`config.mk`:
```
export PLATFORM = ihp-sg13g2
export DESIGN_NAME = alu_sequencer
export DESIGN_NICKNAME = d
export VERILOG_FILES = /design/src/rtl/alu_seq_pkg.sv /design/src/rtl/alu_iter_muldiv.sv /design/src/rtl/alu_sequencer.sv
export SDC_FILE = /design/constraint.sdc
export NUM_CORES = 1
export LEC_CHECK = 0
export BUFFER_PORTS_ARGS = -buffer_cell sg13g2_buf_2
export CORE_MARGIN = 25
export CORE_UTILIZATION = 45
export CTS_CLUSTER_DIAMETER = 150
export DETAILED_ROUTE_END_ITERATION = 6
export GPL_TIMING_DRIVEN = 1
export PLACE_DENSITY_LB_ADDON = 0.3
export SLEW_MARGIN = 40
export SYNTH_ARGS = -nofsm -noshare
export SYNTH_HDL_FRONTEND = slang
export SYNTH_SLANG_ARGS = --single-unit
```
`constraint.sdc`:
```
create_clock -name clock -period 4.4 [get_ports clock]
set_input_delay 0.44 -clock clock [delete_from_list [all_inputs] [get_ports clock]]
set_output_delay 0.44 -clock clock [all_outputs]
set_load 0.005 [all_outputs]
```
`src/rtl/alu_seq_pkg.sv`:
```
// Shared opcodes, FSM state encoding and flag bit positions for alu_sequencer.
package alu_seq_pkg;

  localparam logic [3:0] OP_ADD = 4'd0;
  localparam logic [3:0] OP_SUB = 4'd1;
  localparam logic [3:0] OP_AND = 4'd2;
  localparam logic [3:0] OP_OR  = 4'd3;
  localparam logic [3:0] OP_XOR = 4'd4;
  localparam logic [3:0] OP_NOT = 4'd5;
  localparam logic [3:0] OP_SHL = 4'd6;
  localparam logic [3:0] OP_SHR = 4'd7;
  localparam logic [3:0] OP_ASR = 4'd8;
  localparam logic [3:0] OP_MUL = 4'd9;
  localparam logic [3:0] OP_DIV = 4'd10;
  localparam logic [3:0] OP_SLT = 4'd11;

  typedef enum logic [2:0] {
    S_LOAD_A,
    S_LOAD_B,
    S_EXEC,
    S_ITER,
    S_SHOW
  } state_t;

  localparam int F_Z  = 0;
  localparam int F_C  = 1;
  localparam int F_V  = 2;
  localparam int F_N  = 3;
  localparam int F_DZ = 4;

  // Ops that run through the shift-add / restoring-divide unit.
  function automatic logic is_iter_op(input logic [3:0] op);
    return (op == OP_MUL) || (op == OP_DIV);
  endfunction

endpackage

```
`src/rtl/alu_iter_muldiv.sv`:
```
// WIDTH-step iterative unit: unsigned shift-add multiply or restoring divide.
// lo/hi present the register contents *after* the step taken on the coming
// edge, so the caller captures the final result on the edge where last=1.
module alu_iter_muldiv import alu_seq_pkg::*; #(
  parameter int WIDTH = 8
) (
  input  logic             clock,
  input  logic             reset,
  input  logic             start,
  input  logic             is_div,
  input  logic [WIDTH-1:0] a,
  input  logic [WIDTH-1:0] b,
  output logic             busy,
  output logic             last,
  output logic [WIDTH-1:0] lo,
  output logic [WIDTH-1:0] hi
);

  localparam int CW = $clog2(WIDTH + 1);

  logic [CW-1:0]    cnt;
  logic             div_q;
  logic [WIDTH-1:0] lo_q, hi_q, opb_q;
  logic [WIDTH:0]   sum, shifted, diff;
  logic             ge;

  // One step: mul adds the multiplicand into the high word and shifts the
  // pair right; div shifts the dividend bit into the remainder and subtracts.
  always_comb begin
    sum     = {1'b0, hi_q} + (lo_q[0] ? {1'b0, opb_q} : '0);
    shifted = {hi_q, lo_q[WIDTH-1]};
    diff    = shifted - {1'b0, opb_q};
    ge      = (shifted >= {1'b0, opb_q});
    if (div_q) begin
      hi = ge ? diff[WIDTH-1:0] : shifted[WIDTH-1:0];
      lo = {lo_q[WIDTH-2:0], ge};
    end else begin
      hi = sum[WIDTH:1];
      lo = {sum[0], lo_q[WIDTH-1:1]};
    end
  end

  assign last = busy && (cnt == '0);

  // Load operands on start, then advance one step per cycle for WIDTH cycles.
  always_ff @(posedge clock) begin
    if (reset) begin
      busy  <= 1'b0;
      cnt   <= '0;
      div_q <= 1'b0;
      lo_q  <= '0;
      hi_q  <= '0;
      opb_q <= '0;
    end else if (start) begin
      busy  <= 1'b1;
      cnt   <= CW'(WIDTH - 1);
      div_q <= is_div;
      lo_q  <= a;
      hi_q  <= '0;
      opb_q <= b;
    end else if (busy) begin
      lo_q <= lo;
      hi_q <= hi;
      if (cnt == '0) busy <= 1'b0;
      else           cnt  <= cnt - CW'(1);
    end
  end

endmodule

```
`src/rtl/alu_sequencer.sv`:
```
// Button-driven operand entry FSM around a WIDTH-bit ALU with iterative
// mul/div, status flags, busy/done handshake and optional result chaining.
module alu_sequencer import alu_seq_pkg::*; #(
  parameter int WIDTH = 8,
  parameter bit CHAIN = 1'b1
) (
  input  logic             clock,
  input  logic             reset,
  input  logic             enable,
  input  logic [WIDTH-1:0] data_in,
  input  logic [3:0]       selector,
  output logic [WIDTH-1:0] a_out,
  output logic [WIDTH-1:0] b_out,
  output logic [WIDTH-1:0] y_out,
  output logic [WIDTH-1:0] y_hi,
  output logic [4:0]       flags,
  output logic             busy,
  output logic             done
);

  state_t           state;
  logic [3:0]       op_q;
  logic             s1, s2, s3, press;
  logic             go_iter, it_busy, it_last;
  logic [WIDTH-1:0] it_lo, it_hi;
  logic [WIDTH:0]   add_r, sub_r;
  logic             shift_big;
  logic [WIDTH-1:0] r_y, r_hi;
  logic [4:0]       r_f;

  // Synchronise the raw button and keep one extra stage for edge detection.
  always_ff @(posedge clock) begin
    if (reset) begin
      s1 <= 1'b0;
      s2 <= 1'b0;
      s3 <= 1'b0;
    end else begin
      s1 <= enable;
      s2 <= s1;
      s3 <= s2;
    end
  end

  assign press   = s2 & ~s3;
  assign go_iter = (state == S_EXEC) && is_iter_op(op_q) &&
                   !((op_q == OP_DIV) && (b_out == '0));

  alu_iter_muldiv #(.WIDTH(WIDTH)) u_iter (
    .clock  (clock),
    .reset  (reset),
    .start  (go_iter),
    .is_div (op_q == OP_DIV),
    .a      (a_out),
    .b      (b_out),
    .busy   (it_busy),
    .last   (it_last),
    .lo     (it_lo),
    .hi     (it_hi)
  );

  // Result and flags to be written; mul/div take the unit's final step.
  always_comb begin
    add_r     = {1'b0, a_out} + {1'b0, b_out};
    sub_r     = {1'b0, a_out} - {1'b0, b_out};
    shift_big = (b_out >= WIDTH'(WIDTH));
    r_y       = '0;
    r_hi      = '0;
    r_f       = '0;
    case (op_q)
      OP_ADD: begin
        r_y      = add_r[WIDTH-1:0];
        r_f[F_C] = add_r[WIDTH];
        r_f[F_V] = (a_out[WIDTH-1] == b_out[WIDTH-1]) &&
                   (add_r[WIDTH-1] != a_out[WIDTH-1]);
      end
      OP_SUB: begin
        r_y      = sub_r[WIDTH-1:0];
        r_f[F_C] = sub_r[WIDTH];
        r_f[F_V] = (a_out[WIDTH-1] != b_out[WIDTH-1]) &&
                   (sub_r[WIDTH-1] != a_out[WIDTH-1]);
      end
      OP_AND: r_y = a_out & b_out;
      OP_OR:  r_y = a_out | b_out;
      OP_XOR: r_y = a_out ^ b_out;
      OP_NOT: r_y = ~a_out;
      OP_SHL: r_y = shift_big ? '0 : (a_out << b_out);
      OP_SHR: r_y = shift_big ? '0 : (a_out >> b_out);
      OP_ASR: r_y = shift_big ? {WIDTH{a_out[WIDTH-1]}}
                              : $unsigned($signed(a_out) >>> b_out);
      OP_MUL: begin
        r_y      = it_lo;
        r_hi     = it_hi;
        r_f[F_C] = |it_hi;
      end
      OP_DIV: begin
        if (b_out == '0) begin
          r_y       = '1;
          r_hi      = a_out;
          r_f[F_DZ] = 1'b1;
        end else begin
          r_y  = it_lo;
          r_hi = it_hi;
        end
      end
      OP_SLT: r_y = {{(WIDTH-1){1'b0}}, ($signed(a_out) < $signed(b_out))};
      default: ;
    endcase
    // Illegal opcodes leave every flag clear, including Z.
    if (op_q <= OP_SLT) begin
      r_f[F_Z] = (r_y == '0);
      r_f[F_N] = r_y[WIDTH-1];
    end
  end

  // Operand entry / execute / show sequencer with registered outputs.
  always_ff @(posedge clock) begin
    if (reset) begin
      state <= S_LOAD_A;
      a_out <= '0;
      b_out <= '0;
      op_q  <= '0;
      y_out <= '0;
      y_hi  <= '0;
      flags <= '0;
      busy  <= 1'b0;
      done  <= 1'b0;
    end else begin
      done <= 1'b0;
      case (state)
        S_LOAD_A: if (press) begin
          a_out <= data_in;
          state <= S_LOAD_B;
        end
        S_LOAD_B: if (press) begin
          b_out <= data_in;
          op_q  <= selector;
          busy  <= 1'b1;
          state <= S_EXEC;
        end
        S_EXEC: begin
          if (go_iter) begin
            state <= S_ITER;
          end else begin
            y_out <= r_y;
            y_hi  <= r_hi;
            flags <= r_f;
            done  <= 1'b1;
            busy  <= 1'b0;
            state <= S_SHOW;
          end
        end
        // Finishing on an idle unit only guards against a lost handshake.
        S_ITER: if (it_last || !it_busy) begin
          y_out <= r_y;
          y_hi  <= r_hi;
          flags <= r_f;
          done  <= 1'b1;
          busy  <= 1'b0;
          state <= S_SHOW;
        end
        S_SHOW: if (press) begin
          if (CHAIN) begin
            a_out <= y_out;
            state <= S_LOAD_B;
          end else begin
            state <= S_LOAD_A;
          end
        end
        default: state <= S_LOAD_A;
      endcase
    end
  end

endmodule

```
* Yosys cells after proc, flatten, opt, wreduce, memory -nomap -nowiden
Index checks and enable logic that the tools add are counted.
** Word-level totals
- Bits in registers :: 79
- Input port bits :: 15
- Output and inout port bits :: 39
- Logic and storage cells :: 142
** Operators by class
- Add/subtract/negate cells :: 5
- Order comparisons :: 4
- Equal/unequal tests :: 26
- Shift-type cells :: 3
- Muxes and demuxes :: 49
- Bitwise logic cells :: 7
- Reductions and logical operators :: 29
** Operators with widths (count)
- $mux 8 :: 17
- $pmux 8 s12 :: 1
- $pmux 8 s2 :: 4
- $mux 3 :: 7
- $add 8x8->9 :: 2
- $eq 4x3->1 const B :: 4
- $eq 4x4->1 const B :: 4
- $logic_not 8->1 :: 2
- $mux 1 :: 12
- $ne 2x2->1 const B :: 6
- $pmux 3 s4 :: 1
- $mux 5 :: 2
- $pmux 5 s2 :: 1
- $ge 9x8->1 :: 1
- $reduce_and 3->1 :: 3
- $sub 8x8->9 :: 1
- $and 8x8->8 :: 1
- $eq 4x2->1 const B :: 2
- $ge 8x4->1 const B :: 1
- $logic_not 4->1 :: 2
- $lt 8x8->1 :: 1
- $not 8->8 :: 1
- $or 8x8->8 :: 1
- $reduce_or 8->1 :: 1
- 27 further kinds :: 45

* Longest topological paths before layout
- Word-level depth :: 9
- Mapped depth :: 13

* Modules after synthesis
A second synthesis with hierarchy kept.
** Second synthesis, totals
- Cell total of the unflattened synthesis :: 1008
- Area, all modules :: 13013.6 um^2
** By module, submodules not included
- alu_sequencer :: instances 1, cells each 656, area each 8416.1 um^2, seq. area each 2351.5 um^2
- alu_iter_muldiv :: instances 1, cells each 352, area each 4597.5 um^2, seq. area each 1469.7 um^2

* Least setup slack after synthesis
OpenSTA, ideal clock, no wires.
- Path type :: register to register
- Start :: register u_iter.opb_q[0]
- End :: register flags[1]
- Arrival time :: 1732 ps
- Required time :: 4274 ps
- Slack :: 2542 ps
- Stages on the path, launching flop included :: 14
- Clock period less this slack :: 1858 ps
- Cells stage by stage :: dfrbpq_1 buf_16 nor2b_2 buf_8 a221oi_1 or4_2 nand4_1 a221oi_1 buf_8 mux2_2 nand2_2 nand4_1 nor4_1 a21oi_2
** Between the ends
- Cells in the longest elaborated chain, start to end :: 7
** RTL lines
- from (decl) :: line alu_iter_muldiv.sv:23 : logic [WIDTH-1:0] lo_q, hi_q, opb_q;
- from (signal assigned) :: line alu_iter_muldiv.sv:53 : opb_q <= '0;
- from (signal assigned) :: line alu_iter_muldiv.sv:60 : opb_q <= b;
- $mux 8 (tied with other cells) :: line alu_iter_muldiv.sv:30 : sum = {1'b0, hi_q} + (lo_q[0] ? {1'b0, opb_q} : '0);
- $add 8x8->9 or $mux 8 (tied branches) :: line alu_iter_muldiv.sv:30, alu_iter_muldiv.sv:35
- $mux 8 * :: line alu_iter_muldiv.sv:34 : if (div_q) begin
- $reduce_or 8->1 * :: line alu_sequencer.sv:93 : r_f[F_C] = |it_hi;
- $pmux 1 s3 * :: line alu_sequencer.sv:69 : case (op_q)
- $mux 5, on equally long branches :: line alu_sequencer.sv:153, alu_sequencer.sv:141
- $pmux 5 s2 * :: line alu_sequencer.sv:129 : case (state)
- to (signal assigned) :: line alu_sequencer.sv:146 : flags <= r_f;
- to (signal assigned) :: line alu_sequencer.sv:156 : flags <= r_f;
- to (decl) :: line alu_sequencer.sv:16 : output logic [4:0] flags,
Mark *: on every way between the ends. The rest lies on a longest branch, timed or not. The select of a mux whose other input is x is not followed.
A chain may end at the register's enable or synchronous reset.

* Worst setup path after layout
- Start :: register b_out[0]
- End :: register flags[0]
** Between the ends
- Cells in the longest elaborated chain, start to end :: 7
** RTL lines
- from (decl) :: line alu_sequencer.sv:13 : output logic [WIDTH-1:0] b_out,
- from (signal assigned) :: line alu_sequencer.sv:135 : b_out <= data_in;
- $ge 8x4->1 (tied with other cells) :: line alu_sequencer.sv:65 : shift_big = (b_out >= WIDTH'(WIDTH));
- $mux 8, on equally long branches
- $pmux 8 s12 :: line alu_sequencer.sv:69
- $logic_not 8->1 :: line alu_sequencer.sv:110 : r_f[F_Z] = (r_y == '0);
- $mux 1 :: line alu_sequencer.sv:109 : if (op_q <= OP_SLT) begin
- $mux 5, on equally long branches :: line alu_sequencer.sv:153, alu_sequencer.sv:141
- $pmux 5 s2 :: line alu_sequencer.sv:129
Parallel ways exist; a longest one is shown, timed or not. The select of a mux whose other input is x is not followed.

==> metrics.md <==
| Metric | Value |
|---|---|
| Post-Route WL | `between 30000 and 40000 um` |
| Avg WL per Cell | `between 20 and 30 um` |
| Initial antenna violation count | `0` |
| PortBufs | `53` |
| Pins Over Slew Limit | `0` |
| CP Class | `flop to flop` |
| Most frequent cells after synthesis | `nor2_1 (118), a21oi_1 (117), nand2_1 (102)` |
| Drt first-iter violations | `592` |
| Post-layout util | `0.519` |
| GR Util All Layers | `0.0853` |
| CTS tree | `built` |
| Pwr Density | `~130 nW/um^2` |
| Skew final | `roughly 0.022 ns` |
| Placement Setup Slack | `2.17 ns` |
| Setup crit end kind | `flop` |
| Resized cells post-CTS | `0` |
| Reg-to-reg startpoint | `b_out[0]$_SDFFE_PP0P_` |
| Metal4 Routed Length | `~1900 um` |
| Worst reg2reg path endpoint | `flags[0]$_SDFFE_PP0P_` |
| Fmax | `~430 MHz` |
| Final period util | `0.522` |
| Avg Inst Size Synth | `12.8 um^2` |
| Root Buffer | `buf_8` |
| Worst skew pair latency | `~0.31 ns` |
| Worst Path Buf+Inv | `2` |
| Layout Nets | `approximately 1100` |
| H-tree depth | `4` |
| Die width | `216 um` |
| Wire length on Metal2 | `~15000 um` |
| Final-report hold violation count | `0` |
| Slew headroom | `0.791` |
| Startpoint Class | `flop` |
| Status | `finished with violations` |
| Hold path startpoint | `s1$_SDFF_PP0_` |
| Die ar. | `46900 um^2` |
| Largest net degree at the start of global routing | `17` |
| Yosys top cell by area | `dfrbpq_1` |
| GR Metal3 Demand/Resource | `0.136` |
| Vias in the first global route | `7127` |
| Tot Pwr | `between 1500 and 2000 uW` |
| Post-synthesis xor/xnor area fraction | `0.0361` |
| Synth unique cells | `42` |
| Largest family of logic cells by synthesized area | `simple AND/OR/NAND/NOR gates` |
| Grt Metal4 use | `0.00203` |
| Post-CTS Setup Repair Bufs | `0` |
| Tapcell Cnt | `0` |
| Gr ovfl total | `0` |
| Tmin final | `around 2.3 ns` |
| CP max-delay cell | `nand2_1` |
| Die span in y | `roughly 220 um` |
| Final worst slack | `roughly 2.1 ns` |
| Synth warnings | `1` |
| Multiplexer area fraction after synthesis | `0.0573` |
| Final Instance Area | `14000 um^2` |
| Failing checks | `fanout limit` |
| Core region area | `26900 um^2` |
| Max-fanout violation count | `1` |
| Total iterations of the first detailed-routing run | `5` |
| Slew @ Worst Pin | `between 0.5 and 0.6 ns` |
| Endpoint, Worst Hold | `s2$_SDFF_PP0_` |
| Number of max-cap violations | `0` |
| CP required | `between 4 and 5 ns` |
| Crit path DAT | `between 2 and 2.5 ns` |
| Post-synthesis sequential area ratio | `0.306` |
| Row Count | `43` |
| # setup viols final | `0` |
| # diodes | `0` |
| GPL Wtd Cong | `0.537` |
| Max rail drop VDD | `0.00335 V` |
| Max clock buf depth | `2` |
| RSZ-0062 raised after global routing | `no` |
| Top-level I/O count | `54` |
| Simple-Gate Fraction of Synth Area | `0.311` |
| GR Util Metal2 | `0.211` |
| Initial core utilization | `0.463` |
| Critical path's top delay family | `simple AND/OR/NAND/NOR gates` |
| Reg2Reg Depth | `12` |
| TritonCTS buffer count | `17` |
| Cell chain of the critical path | `buf_1 > buf_1 > nor2_2 > nand3_1 > o21ai_1 > nand2_1 > nor4_2 > o21ai_1 > nor4_1 > nand4_1 > nor2_1 > a21o_1` |
| Clk pin slew, worst setup/hold paths | `around 0.03 ns` |
| Yosys top cell area share | `0.306` |
| Layout cell share with drive strength beyond 1 | `0.0818` |
| Layout area overhead | `12.1%` |
| Flop2flop setup slack | `about 2.1 ns` |
| Count leader, synth | `nor2_1` |
| WHS Path Cells | `1` |
| Hpwl dp | `24500 um` |
| DR vias | `approximately 7300` |
| Syn Std Cell Area | `12500 um^2` |
| Most area-consuming cells after synthesis | `dfrbpq_1 (31%), a21oi_1 (8.5%), nor2_1 (6.9%), nand2_1 (5.9%), o21ai_1 (5.3%)` |
| Placed cell area | `roughly 13000 um^2` |
| Metal3 routed WL | `13500 um` |
| Flop and latch count out of synthesis | `between 70 and 80` |
| Worst hold path type | `flop to flop` |
| Clock Sinks | `slightly below 80` |
| P_leak | `about 0.85 uW` |
| Ys flop type | `dfrbpq_1` |
| DRT antenna net count | `0` |
| Compound-Gate Fraction of Synth Area | `0.201` |
| Max stage delay on crit path | `between 0.2 and 0.3 ns` |
| Vias/cell | `6.54` |
| GR peak layer | `Metal2` |
| Setup TNS | `0 ns` |
| Syn Inst Count | `approximately 980` |
| # DRC | `0` |
| CTS Hold Bufs | `0` |
| Worst-path fanout max | `8` |
| Global-route wire length before repair | `around 47000 um` |
worst reg2reg max path: stages, from the launching register on:
cell and delay [ns]:
dfrbpq_1 0.20, buf_1 0.14, buf_1 0.17, nor2_2 0.16, nand3_1 0.21, o21ai_1 0.20
nand2_1 0.25, nor4_2 0.21, o21ai_1 0.11, nor4_1 0.20, nand4_1 0.15, nor2_1 0.08
a21o_1 0.11
how the worst max path moves through the flow:
stage	start	endpoint	slack, ns	cells after the start
after detailed placement	u_iter.opb_q[0]$_SDFFE_PP0P_	flags[0]$_SDFFE_PP0P_	2.17	11
after global routing	b_out[0]$_SDFFE_PP0P_	flags[0]$_SDFFE_PP0P_	1.87	12
after floorplan	u_iter.opb_q[0]$_SDFFE_PP0P_	flags[1]$_SDFFE_PP0P_	2.54	13
final	b_out[0]$_SDFFE_PP0P_	flags[0]$_SDFFE_PP0P_	2.10	12
after CTS	u_iter.opb_q[0]$_SDFFE_PP0P_	flags[0]$_SDFFE_PP0P_	2.17	11
after global placement	u_iter.opb_q[2]$_SDFFE_PP0P_	flags[1]$_SDFFE_PP0P_	2.18	12
per-layer routing:
metal,part of all wire,vias to the layer above
Metal5,0.0021,-
Metal1,-,3620
Metal2,0.49,3343
Metal3,0.44,301
Metal4,0.063,8
final cells by class:
class	instances	area, um^2
clock inverters	2	10.9
multi-input cells	766	7550
inverters	33	185
tie cells	78	566
clock buffers	17	749
repair buffers	138	1100
fillers	1660	12900
flip-flops and latches	78	3820
where the power goes:
group | switching [uW] | total [uW] | internal [uW]
Clock | 234 | 780 | 545
Sequential | 5.34 | 973 | 968
Combinational | 55.7 | 85.7 | 29.9
state kept, by name (all words and copies together) (netlist names):
register      flops
u_iter.busy       1
u_iter.div_q      1
s3                1
y_out             7
flags             5
u_iter.lo_q       8
u_iter.opb_q      8
a_out             8
s2                1
s1                1
op_q              4
u_iter.cnt        4
done              1
y_hi              8
state             3
b_out             8
busy              1
u_iter.hi_q       8
cells by family (layout without fill, tap and decap cells):
group	Yosys count	count (layout)
simple gates	447	447
compound gates	252	252
buf+inv	132	190
flops	78	78
mux	36	36
xor+xnor	31	31
other cells	1	78
through the flow:
step / hold WS [ns] / instances
2_1_floorplan: 0.246 / 1054
3_3_place_gp: 0.251 / 1093
3_5_place_dp: 0.253 / 1093
4_1_cts: 0.262 / 1112
5_1_grt: 0.235 / 1112
6_report: 0.258 / 1112
cells in the final DEF, fill, tap and decap left out, types with 3 or more instances in the layout:
cell type and instances:
a21o_1 12, xor2_1 5, tiehi 78, xnor2_1 26, o21ai_1 73, and4_1 5
inv_2 3, nor2_1 118, nor4_1 10, mux4_1 3, nand2_1 102, a22oi_1 26
and2_1 17, inv_1 32, mux2_1 32, a21oi_1 117, buf_16 16, buf_1 85
or3_1 6, or2_1 11, nand4_1 12, a21oi_2 4, buf_2 53, nand2b_1 32
and3_1 9, nand2_2 3, a221oi_1 20, dfrbpq_1 78, nor4_2 4, nor2b_1 35
nor3_1 29, nand3_1 44
Note: power is estimated with default switching activity, not from simulation.
